`src/rtl/audio_pkg.sv`:
```
// Shared types and helpers for the serial audio output path.
// PCM mapping of the square level lives here so other audio blocks can reuse it.
package audio_pkg;

  typedef enum logic {
    IDLE = 1'b0,
    RUN  = 1'b1
  } i2s_state_t;

  localparam int          DEF_SAMPLE_W  = 16;
  localparam logic [31:0] DEF_AMPLITUDE = 32'h0000_2000;

  // Result is 32-bit two's complement; callers truncate to their slot width.
  function automatic logic [31:0] level_to_pcm(input logic        level,
                                               input logic        mute,
                                               input logic [31:0] amp = DEF_AMPLITUDE);
    if (mute) return '0;
    return level ? amp : (~amp + 32'd1);
  endfunction

endpackage

```
`src/rtl/i2s_clk_div.sv`:
```
// BCLK divider: free-running div_cnt, registered bclk and a falling-event strobe.
// The synchronous clear parks everything at zero while the transmitter is idle.
module i2s_clk_div #(
  parameter int CLK_DIV = 32
) (
  input  logic clk,
  input  logic rst_n,
  input  logic clear,
  output logic bclk,
  output logic fall
);

  localparam int            DW   = $clog2(CLK_DIV);
  localparam logic [DW-1:0] LAST = DW'(CLK_DIV - 1);
  localparam logic [DW-1:0] HALF = DW'(CLK_DIV / 2);

  logic [DW-1:0] div_cnt;
  logic [DW-1:0] div_nxt;

  assign div_nxt = (div_cnt == LAST) ? '0 : div_cnt + 1'b1;
  // Asserted in the cycle whose closing edge wraps div_cnt, i.e. BCLK falls.
  assign fall    = !clear && (div_cnt == LAST);

  always_ff @(posedge clk or negedge rst_n) begin
    if (!rst_n) begin
      div_cnt <= '0;
      bclk    <= 1'b0;
    end else if (clear) begin
      div_cnt <= '0;
      bclk    <= 1'b0;
    end else begin
      div_cnt <= div_nxt;
      bclk    <= (div_nxt >= HALF);
    end
  end

endmodule

```
`src/rtl/square_i2s_tx.sv`:
```
// Philips I2S transmitter for the square-wave test path: both channels carry
// a fixed-amplitude PCM sample chosen from square_in/mute at every frame start.
//
//   state | meaning
//   IDLE  | all outputs and counters held at 0, waiting for enable
//   RUN   | streaming frames; a pending stop ends RUN at the next frame end
module square_i2s_tx
  import audio_pkg::*;
#(
  parameter int                  CLK_DIV   = 32,
  parameter int                  SAMPLE_W  = DEF_SAMPLE_W,
  parameter logic [SAMPLE_W-1:0] AMPLITUDE = SAMPLE_W'(DEF_AMPLITUDE)
) (
  input  logic clk,
  input  logic rst_n,
  input  logic square_in,
  input  logic enable,
  input  logic mute,
  output logic bclk,
  output logic lrclk,
  output logic sdata,
  output logic sample_strobe
);

  localparam int            FW        = 2 * SAMPLE_W;
  localparam int            BW        = $clog2(FW);
  localparam logic [BW-1:0] LAST_BIT  = BW'(FW - 1);
  localparam logic [BW-1:0] RIGHT_BIT = BW'(SAMPLE_W);

  i2s_state_t          state, state_nxt;
  logic                fall, frame_end, load, stop_pend;
  logic [BW-1:0]       bit_cnt, bit_nxt;
  logic [FW-1:0]       frame_sr;
  logic [SAMPLE_W-1:0] sample;

  i2s_clk_div #(.CLK_DIV(CLK_DIV)) u_clk_div (
    .clk   (clk),
    .rst_n (rst_n),
    .clear (state == IDLE),
    .bclk  (bclk),
    .fall  (fall)
  );

  assign sample    = SAMPLE_W'(level_to_pcm(square_in, mute, 32'(AMPLITUDE)));
  assign bit_nxt   = bit_cnt + 1'b1;
  assign frame_end = fall && (bit_cnt == LAST_BIT);

  always_ff @(posedge clk or negedge rst_n) begin
    if (!rst_n) state <= IDLE;
    else        state <= state_nxt;
  end

  always_comb begin
    state_nxt = state;
    load      = 1'b0;
    case (state)
      IDLE: begin
        if (enable) begin
          state_nxt = RUN;
          load      = 1'b1;
        end
      end
      RUN: begin
        if (frame_end) begin
          if (stop_pend || !enable) state_nxt = IDLE;
          else                      load      = 1'b1;
        end
      end
      default: state_nxt = IDLE;
    endcase
  end

  // Frame register shifts MSB-first; after FW-1 shifts its MSB is the old right LSB,
  // which is exactly what the one-bit delay puts out in the next frame's slot 0.
  always_ff @(posedge clk or negedge rst_n) begin
    if (!rst_n) begin
      bit_cnt       <= '0;
      frame_sr      <= '0;
      lrclk         <= 1'b0;
      sdata         <= 1'b0;
      sample_strobe <= 1'b0;
      stop_pend     <= 1'b0;
    end else if (state_nxt == IDLE) begin
      bit_cnt       <= '0;
      frame_sr      <= '0;
      lrclk         <= 1'b0;
      sdata         <= 1'b0;
      sample_strobe <= 1'b0;
      stop_pend     <= 1'b0;
    end else begin
      sample_strobe <= load;
      if (state == RUN && !enable) stop_pend <= 1'b1;
      if (load) begin
        bit_cnt  <= '0;
        lrclk    <= 1'b0;
        frame_sr <= {sample, sample};
        sdata    <= (state == RUN) ? frame_sr[FW-1] : 1'b0;
      end else if (fall) begin
        bit_cnt  <= bit_nxt;
        lrclk    <= (bit_nxt >= RIGHT_BIT);
        sdata    <= frame_sr[FW-1];
        frame_sr <= {frame_sr[FW-2:0], 1'b0};
      end
    end
  end

endmodule

```
`config.mk`:
```
export PLATFORM = ihp-sg13g2
export DESIGN_NAME = square_i2s_tx
export DESIGN_NICKNAME = d
export VERILOG_FILES = /design/src/rtl/audio_pkg.sv /design/src/rtl/i2s_clk_div.sv /design/src/rtl/square_i2s_tx.sv
export SDC_FILE = /design/constraint.sdc
export NUM_CORES = 1
export LEC_CHECK = 0
export BUFFER_PORTS_ARGS = -buffer_cell sg13g2_buf_2
export CORE_MARGIN = 20
export CORE_UTILIZATION = 50
export CTS_CLUSTER_SIZE = 7
export DETAILED_ROUTE_END_ITERATION = 10
export PLACE_DENSITY = 0.7
export REMOVE_ABC_BUFFERS = 1
export SETUP_SLACK_MARGIN = 0.15
export SLEW_MARGIN = 40
export SYNTH_ARGS = -nofsm -noshare
export SYNTH_HDL_FRONTEND = slang
export SYNTH_SLANG_ARGS = --single-unit
```
`constraint.sdc`:
```
create_clock -name clk -period 2.4 [get_ports clk]
set_input_delay 0.36 -clock clk [delete_from_list [all_inputs] [get_ports clk]]
set_output_delay 0.36 -clock clk [all_outputs]
set_load 0.02 [all_outputs]
```
Yosys cells after proc, flatten, opt, wreduce, memory -nomap -nowiden
Cells that the tools add are included.
- input port bits: 5
- flip-flop bits (word level): 48
- reduce and logical (&&, ||, !) cells: 5
- mux-type cells: 29
- bitwise gates (word level): 1
- add/sub/neg operators: 2
- equal/unequal tests: 4
- order comparisons: 2
- operators with widths (cell ; number):
    2-to-1 mux 32 bit ; 3
    2-to-1 mux 16 bit ; 3
    2-to-1 mux 5 bit ; 5
    2-to-1 mux 1 bit ; 16
    adder 5 x 1 -> 5 bit, second input constant ; 2
    equality test 5 bit, second input constant ; 2
    >= comparator 5 bit, second input constant ; 2
    case mux 1 bit (2 select lines) ; 2
    logical AND 1 bit ; 3
    != test 3 x 1 -> 1 bit, second input constant ; 1
    != test 2 x 1 -> 1 bit, second input constant ; 1
    zero test 1 bit ; 1
    logical OR 1 bit ; 1
    NOT 1 bit ; 1

Longest topological paths before layout
Gate-level depths: netlist (run 1).
- depth after elaboration: 7
- depth in mapped cells: 6
- gate-level depth less buffers: 4

Hierarchy
From an unflattened synthesis (run 1), not the netlist that was laid out.
- cell total of the unflattened synthesis: 137
- area, all modules: 2641.5 sq um
- by module, submodules not included (module ; cells an instance ; instances ; area each (sq um)):
    square_i2s_tx ; 118 ; 1 ; 2260.5
    i2s_clk_div ; 19 ; 1 ; 381.0

Worst setup path after synthesis (run 1)
Ideal clock, no wire load.
- kind: reg2reg
- start: reg u_clk_div.div_cnt[0]
- end: reg frame_sr[29]
- arrival time: 912 ps
- cell stages (with the launch flop): 7
- path buffers: 2
- period minus slack after synthesis: 1031 ps
- setup time: 119 ps
- slack: 1369 ps
- path through: dfrbpq_1 > and4_1 > buf_8 > and2_2 > buf_8 > mux2_1 > a21o_1
- longest elaborated chain between the ends: 7
- elaborated cells between the ends (all ways): 10
- classes of those cells: eq/ne: 2; mux: 6; reduce/logical: 2
- RTL lines (item ; line ; RTL):
    from (decl) ; i2s_clk_div.sv:17 ; logic [DW-1:0] div_cnt;
    from (signal assigned) ; i2s_clk_div.sv:32 ; div_cnt <= div_nxt;
    equality test 5 bit (*) ; i2s_clk_div.sv:22 ; assign fall = !clear && (div_cnt == LAST);
    logical AND 1 bit (*) ; i2s_clk_div.sv:22 ;
    logical AND 1 bit ; square_i2s_tx.sv:46 ; assign frame_end = fall && (bit_cnt == LAST_BIT);
    2-to-1 mux 1 bit ; square_i2s_tx.sv:64 ; if (frame_end) begin
    case mux 1 bit (2 select lines) ; square_i2s_tx.sv:56 ; case (state)
    2-to-1 mux 32 bit ; square_i2s_tx.sv:93 ; if (load) begin
    2-to-1 mux 32 bit ; square_i2s_tx.sv:83 ; end else if (state_nxt == IDLE) begin
    to (signal assigned) ; square_i2s_tx.sv:96 ; frame_sr <= {sample, sample};
    to (signal assigned) ; square_i2s_tx.sv:102 ; frame_sr <= {frame_sr[FW-2:0], 1'b0};
    to (decl) ; square_i2s_tx.sv:33 ; logic [FW-1:0] frame_sr;
Mark *: on every way between the ends. The rest lies on a longest branch, timed or not.
A chain may end at the register's enable or synchronous reset.

Worst setup path after layout (run 1)
- start: reg u_clk_div.div_cnt[0]
- end: reg frame_sr[14]
The elaborated chain is that of the path after synthesis.

==> results of run 1 <==
-- sequential cells by signal, summed over array words and instances (netlist names) --
| signal | cells |
|---|---|
| frame_sr | 19 |
| sample_strobe | 1 |
| stop_pend | 1 |
| state | 1 |
| u_clk_div.bclk | 1 |
| bit_cnt | 4 |
| lrclk | 1 |
| sdata | 1 |
| u_clk_div.div_cnt | 4 |
-- cells in the mapped netlist, drive strengths merged, types with 2 or more instances --
library cell and n:
o21ai 16, nand3 10, and2 3, buf 7
a21oi 5, and4 2, dfrbpq 33, nand2 24
inv 15, nand4 8, a21o 3, xnor2 3
xor2 6, nor2 10
-- cell type report --
cell class	instances	area (um^2)
timing repair buffer	23	181
inverter	15	81.6
clock inverter	7	38.1
sequential	33	1620
clock buffer	9	131
fill	264	2040
multi-input combinational	95	911
-- worst reg2reg max path, stage by stage (launching register included) --
cell             delay, ps
sg13g2_dfrbpq_1        230
sg13g2_and4_1          180
sg13g2_buf_1           180
sg13g2_nand4_1         220
sg13g2_a21o_1          200
sg13g2_nand3_1          50
-- report_power, final --
part           total (mW)  switching (mW)  internal [mW]
sequential          0.723        0.000512          0.723
combinational      0.0133         0.00925        0.00403
clock               0.278           0.132          0.146
-- metrics by stage --
stage                     utilization  total power [mW]  instances  cell area [um^2]  setup slack [ps]
after floorplan                     -             0.734        143              2610              1190
after global placement          0.558             0.744        166              2790              1270
after detailed placement        0.558             0.745        166              2790              1220
after CTS                       0.592              1.02        182              2960              1190
after global routing            0.592              1.05        182              2960              1070
final                           0.592              1.01        182              2960              1210
-- per-layer routing --
metal   up-vias  global-route usage  share of wire
Metal4        0                   0          0.026
Metal2      466               0.126           0.54
Metal1      579                   -              -
Metal3       21              0.0767           0.44
Metal5        -                   0              0
-- cells in the final DEF, fill, tap and decap left out --
| cell type | Yosys | layout |
|---|---|---|
| sg13g2_xnor2_1 | 3 | 3 |
| sg13g2_xor2_1 | 6 | 6 |
| sg13g2_a21oi_2 | 1 | 1 |
| sg13g2_nand2_2 | 1 | 1 |
| sg13g2_nand2_1 | 23 | 23 |
| sg13g2_nand3b_1 | 1 | 1 |
| sg13g2_o21ai_1 | 16 | 16 |
| sg13g2_nand3_1 | 10 | 10 |
| sg13g2_nor2_1 | 10 | 10 |
| sg13g2_and4_1 | 2 | 2 |
| sg13g2_buf_2 | 1 | 8 |
| sg13g2_and2_1 | 2 | 2 |
| sg13g2_nand2b_1 | 1 | 1 |
| sg13g2_a22oi_1 | 1 | 1 |
| sg13g2_a21o_1 | 3 | 3 |
| sg13g2_buf_4 | 2 | 9 |
| sg13g2_buf_1 | 1 | 15 |
| sg13g2_and2_2 | 1 | 1 |
| sg13g2_nand4_1 | 8 | 8 |
| sg13g2_a21oi_1 | 4 | 4 |
| sg13g2_nor2b_1 | 1 | 1 |
| sg13g2_dfrbpq_1 | 33 | 33 |
| sg13g2_inv_1 | 15 | 22 |
| sg13g2_mux2_1 | 1 | 1 |
-- path summary, 6_finish.rpt --
kind / to / slack, ps / cells past startpoint
setup / recovery: frame_sr[14] / 1210 / 5
hold reg to reg: frame_sr[21] / 290 / 2
min in group asynchronous: frame_sr[16] / 320 / 1
hold / removal: frame_sr[21] / 290 / 2
setup reg to reg: frame_sr[14] / 1210 / 5
max in group asynchronous: u_clk_div.bclk / 1600 / 3
-- cell families after synthesis --
kind of cell,Yosys count
AO/OA/AOI/OAI,25
XOR/XNOR,9
buffers and inverters,22
flip-flops,33
multiplexers,1
AND/OR/NAND/NOR,60
==> results.toml, run 1 <==
[grt]
initial_antenna_violation_count = 0
grt_first_pass_wirelength_mm = 6.73
grt_max_degree = 9
grt.total_usage = 0.0492
first_global_vias = 1133
globalRouteOverflowTotal = 0

[clock_tree]
clk_root_buffer_cell = "sg13g2_buf_4"
cts_setup_buffers = 0
tritoncts_clock_tree = "built"
cts_made_buffers = 9
path_clk_slew_ps = 40
clock_sinks = 33
postCtsHoldBufs = 0
cts.htree.levels = 3
cts.path.max_buffers = 2
cts_resized = 0
worst_skew_pair.late_latency_ps = 220

[synth]
synth-warning-count = 1
largest_cells_by_area_after_synthesis = "sg13g2_dfrbpq_1 59%, sg13g2_nand2_1 6.1%, sg13g2_o21ai_1 5.3%"
synth-simple-area-share = 0.190
post_synth.cell_area_avg_um2 = 18.2
yosys_most_used_dff = "sg13g2_dfrbpq_1"
synth_comb_area_leader = "simple AND/OR/NAND/NOR gates"
synth_largest_area_cell = "sg13g2_dfrbpq_1"
yosysUniqueCellTypes = 25
synth_compound_gate_area_share = 0.0899
yosys.area.top_type_share = 0.593
post_synthesis_cell_area_um2 = 2730
synth_seq_cells = 33
synth-xor-area-share = 0.0479
synthCells = 150
seq_area_frac_synth = 0.593
synth.mux.area_fraction = 0.00666

[critical_path]
max_stage_delay_ps = 230
startpoint = "u_clk_div.div_cnt[0]"
worst_setup_path_end_kind = "register"
critical_path_class = "reg2reg"
top_family_by_delay_on_critical_path = "simple AND/OR/NAND/NOR gates"
path_cells = "and4_1 -> buf_1 -> nand4_1 -> a21o_1 -> nand3_1"
cp-start-kind = "register"
cp.required_ps = 2490
cp.buffers_inverters = 1
worst_path_max_delay_cell = "sg13g2_dfrbpq_1"
cp_max_fo = 8
timing.critical_path.arrival_ps = 1280
rr_startpoint = "u_clk_div.div_cnt[0]"

[route]
drt_pre_antenna_iters = 4
detailedRoute.firstIterationViolations = 40
post_drt_wl_per_cell_um = 20.9
antenna_left = 0
detailroute.wirelength.metal3_mm = 1.66
wl_metal2_mm = 2.04
routed_wl_mm = 3.80
total_via_count_in_the_routed_design = 1066
wl_metal4_um = 99
via_per_inst = 5.86
drc = 0

[floorplan]
design.core.area_um2 = 5000
initial_util = 0.545
chipHeight_um = 114
die_area_um2 = 13000
num_io_pins = 9
die_width_um = 114
tapcell.inserted = 0
placementRows = 18

[sta]
number_of_setup_violations_in_the_final_report = 0
final.setup_skew_ps = 5.96
max_slew_margin = 0.912
final.min_clock_period_ps = 1190
final.period_utilization = 0.495
final.setup.tns_ps = 0
pins_over_their_fanout_limit = 0
fmax_mhz = 842
worstMarginPinSlew_ps = 220
finalMaxSlewViolations = 0
hold_ws_ps = 286
report.final.hold_viol_count = 0
rsz0062_at_grt = "false"

[finish]
n_antenna_cell = 0
area_growth_pct = 8.59
finalNetCount = 182
drive_above_1_share = 0.110

[placement]
place.port_buffers = 8
dp.final_hpwl_mm = 2.80
gp_congestion = 0.485

[power_and_ir_drop]
ir_worst_vdd_mv = 4.44
static-leakage-power_nw = 141
power_density_nw_per_um2 = 343

[job]
timing.max_cap.violations = 0

[min_path]
worstHoldStart = "frame_sr[21]"
min_path_type = "reg2reg"

[run_status]
status = "finished, final reports clean"
No activity file was read; power rests on OpenSTA's default activity.
==> run 2: changes to the inputs <==
==> constraint.sdc (replaced) <==
create_clock -name clk -period 1.18 [get_ports clk]
set_input_delay 0.177 -clock clk [delete_from_list [all_inputs] [get_ports clk]]
set_output_delay 0.177 -clock clk [all_outputs]
set_load 0.02 [all_outputs]
==> results.toml, run 2 (synthesis results as in run 1) <==
[finish]
filler_cell_count = 259
n_antenna_cell = 0
largest-register = "frame_sr"
sequential_cell_area_um2 = 1630
drive_above_1_share = 0.168
finalNetCount = 196
multi_input_comb_area_um2 = 916
area_growth_pct = 13.6
largest_register_ffs = 19
largest_registers = "frame_sr (19), bit_cnt (4), u_clk_div.div_cnt (4)"
layout.cells.most_common_list = "27 x sg13g2_dfrbpq_1, 24 x sg13g2_buf_1, 22 x sg13g2_inv_1, 22 x sg13g2_nand2_1, 16 x sg13g2_o21ai_1"
final_common_cell = "sg13g2_dfrbpq_1"

[sta]
report.final.hold_viol_count = 0
hold_ws_ps = 153
pins_over_their_fanout_limit = 0
max_slew_margin = 0.911
fmax_mhz = 986
rsz0062_at_grt = "true"
final.min_clock_period_ps = 1010
number_of_setup_violations_in_the_final_report = 0
worstMarginPinSlew_ps = 223
final.setup_skew_ps = 4.50
finalMaxSlewViolations = 0
final.period_utilization = 0.860

[power_and_ir_drop]
totalPowerFinal_mw = 2.06
static-leakage-power_nw = 133
power_density_nw_per_um2 = 665
ir_worst_vdd_mv = 3.60

[critical_path]
max_stage_delay_ps = 230
cp.required_ps = 1270
timing.critical_path.arrival_ps = 1100
cp.buffers_inverters = 0
critical_path_class = "reg2reg"
worst_setup_path_end_kind = "register"
cp_max_fo = 4
worst_path_max_delay_cell = "sg13g2_dfrbpq_1"
top_family_by_delay_on_critical_path = "simple AND/OR/NAND/NOR gates"
path_cells = "and4_2 -> nand4_1 -> a21o_1 -> nand3_1"
cp-start-kind = "register"

[route]
drc = 0
detailedRoute.firstIterationViolations = 60
routed_wl_mm = 4.08
total_via_count_in_the_routed_design = 1136
via_per_inst = 5.80
drt_pre_antenna_iters = 4
antenna_left = 0
post_drt_wl_per_cell_um = 20.8

[min_path]
min_path_type = "in2reg"

[grt]
initial_antenna_violation_count = 0
first_global_vias = 1158
grt_max_degree = 9
grt.total_usage = 0.0492
globalRouteOverflowTotal = 0
grt_first_pass_wirelength_mm = 6.88

[floorplan]
initial_util = 0.545
num_io_pins = 9
design.core.area_um2 = 5000
placementRows = 18
die_area_um2 = 13000
chipHeight_um = 114
die_width_um = 114
tapcell.inserted = 0

[clock_tree]
path_clk_slew_ps = 40
worst_skew_pair.late_latency_ps = 210
postCtsHoldBufs = 0
clock_sinks = 33
cts.path.max_buffers = 2
cts.htree.levels = 3
tritoncts_clock_tree = "built"
cts_made_buffers = 9
clk_root_buffer_cell = "sg13g2_buf_4"

[placement]
place.port_buffers = 8
dp.final_hpwl_mm = 2.85
gp_congestion = 0.483

[run_status]
status = "finished, final reports clean"

[job]
timing.max_cap.violations = 0
-- run 2: cell types whose count changed in the layout (fill, tap and decap cells not counted), sizes merged --
cell and change:
buf +14
-- run 2: repair_timing --
action | CTS | global route
gates resized for setup | 5 | 9
cloned | 0 | 0
pin swaps | 6 | 8
setup buffers | 5 | 7
setup endpoints to repair | 20 | 20
-- run 2: final cells by class --
cell class / count / area share
sequential: 33 / 0.525
multi-input combinational: 95 / 0.296
timing repair buffer: 37 / 0.0978
clock buffer: 9 / 0.0422
inverter: 15 / 0.0264
clock inverter: 7 / 0.0123
-- run 2: per-layer routing --
metal	GRT usage	share of wire	wire length, um
Metal4	0	0.011	45
Metal3	0.0807	0.42	1700
Metal5	0	0	0
Metal2	0.121	0.57	2340
-- run 2: report_power, final --
group          total [mW]  internal, mW  switching [mW]
clock               0.558         0.297           0.261
sequential           1.47          1.47         0.00106
combinational      0.0267       0.00806          0.0187
total                2.06          1.78           0.281
-- run 2: worst paths after layout --
| path | start | endpoint | slack (ps) | cells after the start |
|---|---|---|---|---|
| worst max-delay path | bit_cnt[1] | frame_sr[15] | 170 | 4 |
| worst min-delay path | enable | stop_pend | 150 | 2 |
| worst max register to register | bit_cnt[1] | frame_sr[15] | 170 | 4 |
| worst min register to register | frame_sr[24] | frame_sr[24] | 290 | 2 |
| max in group asynchronous | rst_n | state | 700 | 2 |
| min in group asynchronous | rst_n | frame_sr[14] | 180 | 1 |
-- run 2: stage by stage --
| stage | instances | utilization | setup slack [ps] | TNS, ps | cell area, um^2 |
|---|---|---|---|---|---|
| 2_1_floorplan | 143 | - | -25.2 | -252 | 2610 |
| 3_3_place_gp | 168 | 0.562 | 142 | 0 | 2810 |
| 3_5_place_dp | 168 | 0.562 | 94.6 | 0 | 2810 |
| 4_1_cts | 189 | 0.605 | 164 | 0 | 3020 |
| 5_1_grt | 196 | 0.620 | 92.2 | 0 | 3100 |
| 6_report | 196 | 0.620 | 165 | 0 | 3100 |
==> run 3: changes to the inputs <==
--- a/config.mk
+++ b/config.mk
@@ -6,6 +6,7 @@
 export NUM_CORES = 1
 export LEC_CHECK = 0
 export BUFFER_PORTS_ARGS = -buffer_cell sg13g2_buf_2
+export CORE_ASPECT_RATIO = 1.2
 export CORE_MARGIN = 20
 export CORE_UTILIZATION = 50
 export CTS_CLUSTER_SIZE = 7
==> results.toml, run 3 (synthesis results as in run 1) <==
[critical_path]
startpoint = "u_clk_div.div_cnt[0]"
cp-start-kind = "register"
worst_path_max_delay_cell = "sg13g2_and4_1"
critical_path_class = "reg2reg"
timing.critical_path.arrival_ps = 1110
path_depth = 5
ff2ff_path_depth = 5
cp.required_ps = 1260
top_family_by_delay_on_critical_path = "simple AND/OR/NAND/NOR gates"
path_cells = "and4_1 -> and2_2 -> nand3_1 -> buf_4 -> o21ai_1"
cp.buffers_inverters = 1
worst_setup_path_end_kind = "register"
max_stage_delay_ps = 200
cp_max_fo = 7
rr_startpoint = "u_clk_div.div_cnt[0]"

[grt]
globalRouteOverflowTotal = 0
grt_max_degree = 9
grt_first_pass_wirelength_mm = 6.90
initial_antenna_violation_count = 0
first_global_vias = 1183
grt.total_usage = 0.0502

[clock_tree]
tritoncts_clock_tree = "built"
worst_skew_pair.late_latency_ps = 220
clock_sinks = 33
clk_root_buffer_cell = "sg13g2_buf_4"
path_clk_slew_ps = 40
cts.htree.levels = 3
cts_made_buffers = 9
cts.path.max_buffers = 2

[floorplan]
die_area_um2 = 13000
chipHeight_um = 121
num_io_pins = 9
tapcell.inserted = 0
die_width_um = 107
initial_util = 0.536
placementRows = 20
design.core.area_um2 = 5080

[min_path]
hold_path_depth = 3
min_path_type = "in2reg"
worstHoldStart = "enable"

[sta]
worstMarginPinSlew_ps = 215
max_slew_margin = 0.914
fmax_mhz = 969
report.final.hold_viol_count = 0
final.setup_skew_ps = 4.34
final.period_utilization = 0.875
number_of_setup_violations_in_the_final_report = 0
final.min_clock_period_ps = 1030
rsz0062_at_grt = "true"
finalMaxSlewViolations = 0
pins_over_their_fanout_limit = 0

[placement]
place.port_buffers = 8
dp.final_hpwl_mm = 2.91
gp_congestion = 0.493
place.detailed.instances = 167

[run_status]
status = "finished, final reports clean"

[power_and_ir_drop]
power.share.sequential = 0.711
power_share_of_the_clock_group = 0.275
sw_frac_of_total = 0.142
comb_power_share = 0.013
internal_power_mw = 1.78
power_switching_uw = 293
ir_worst_vdd_mv = 4.55
power_density_nw_per_um2 = 667
static-leakage-power_nw = 140

[route]
drc = 0
antenna_left = 0
via_per_inst = 5.86
post_drt_wl_per_cell_um = 20.6
total_via_count_in_the_routed_design = 1137
drt_pre_antenna_iters = 4
routed_wl_mm = 4.00
detailedRoute.firstIterationViolations = 44

[finish]
drive_above_1_share = 0.160
final_common_cell = "sg13g2_dfrbpq_1"
finalNetCount = 194
layout.cells.most_common_list = "30 x sg13g2_dfrbpq_1, 23 x sg13g2_nand2_1, 22 x sg13g2_inv_1"
largest_register_ffs = 19
n_antenna_cell = 0
final_cells = 194
finish.utilization = 0.611
area_growth_pct = 14.0
largest_registers = "frame_sr (19), bit_cnt (4), u_clk_div.div_cnt (4)"
largest-register = "frame_sr"

[job]
timing.max_cap.violations = 0
[run 3: path summary, 6_finish.rpt]
path / end / slack, ps
setup / recovery: frame_sr[22] / 150
hold / removal: sample_strobe / 140
setup reg to reg: frame_sr[22] / 150
hold reg to reg: frame_sr[25] / 290
max in group asynchronous: frame_sr[25] / 720
min in group asynchronous: sample_strobe / 170
[run 3: routing by layer]
| layer | vias to the layer above | track usage | wire length (um) |
|---|---|---|---|
| Metal2 | 520 | 0.132 | 2250 |
| Metal1 | 605 | - | - |
| Metal4 | 0 | 0 | 31 |
| Metal5 | - | 0 | 0 |
| Metal3 | 12 | 0.0755 | 1720 |
[run 3: timing repair]
action	4_1_cts	5_1_grt
endpoints found under the setup margin	21	25
resized for setup	5	6
setup buffers	9	2
hold buffers	0	0
pin swaps	4	7
endpoints found under the hold margin	0	0
[run 3: layout make-up]
cell class / instances / area [um^2]
clock inverters: 7 / 38.1
multi-input cells: 95 / 911
flip-flops and latches: 33 / 1620
clock buffers: 9 / 131
inverters: 15 / 81.6
fillers: 261 / 1970
repair buffers: 35 / 323
[run 3: per-stage QoR]
stage	hold slack [ps]	worst slack [ps]	TNS [ps]	area, um^2	total power, mW
after global routing	136	85.4	0	3110	2.14
after floorplan	256	-25.2	-252	2610	1.49
after CTS	140	156	0	3060	2.09
final	145	148	0	3110	2.07
after global placement	272	101	0	2800	1.51
after detailed placement	279	16.3	0	2800	1.52
[run 3: worst reg2reg max path: stages, from the launching register on]
cell	delay (ps)
sg13g2_dfrbpq_2	190
sg13g2_and4_1	200
sg13g2_and2_2	150
sg13g2_nand3_1	140
sg13g2_buf_4	130
sg13g2_o21ai_1	100
[run 3: power groups by stage]
stage / Sequential (mW) / Clock (mW) / Combinational, mW
2_1_floorplan: 1.49 / 0 / 0.00376
3_3_place_gp: 1.49 / 0 / 0.0262
3_5_place_dp: 1.49 / 0 / 0.0279
4_1_cts: 1.47 / 0.587 / 0.0280
5_1_grt: 1.47 / 0.634 / 0.0299
6_report: 1.47 / 0.570 / 0.0274
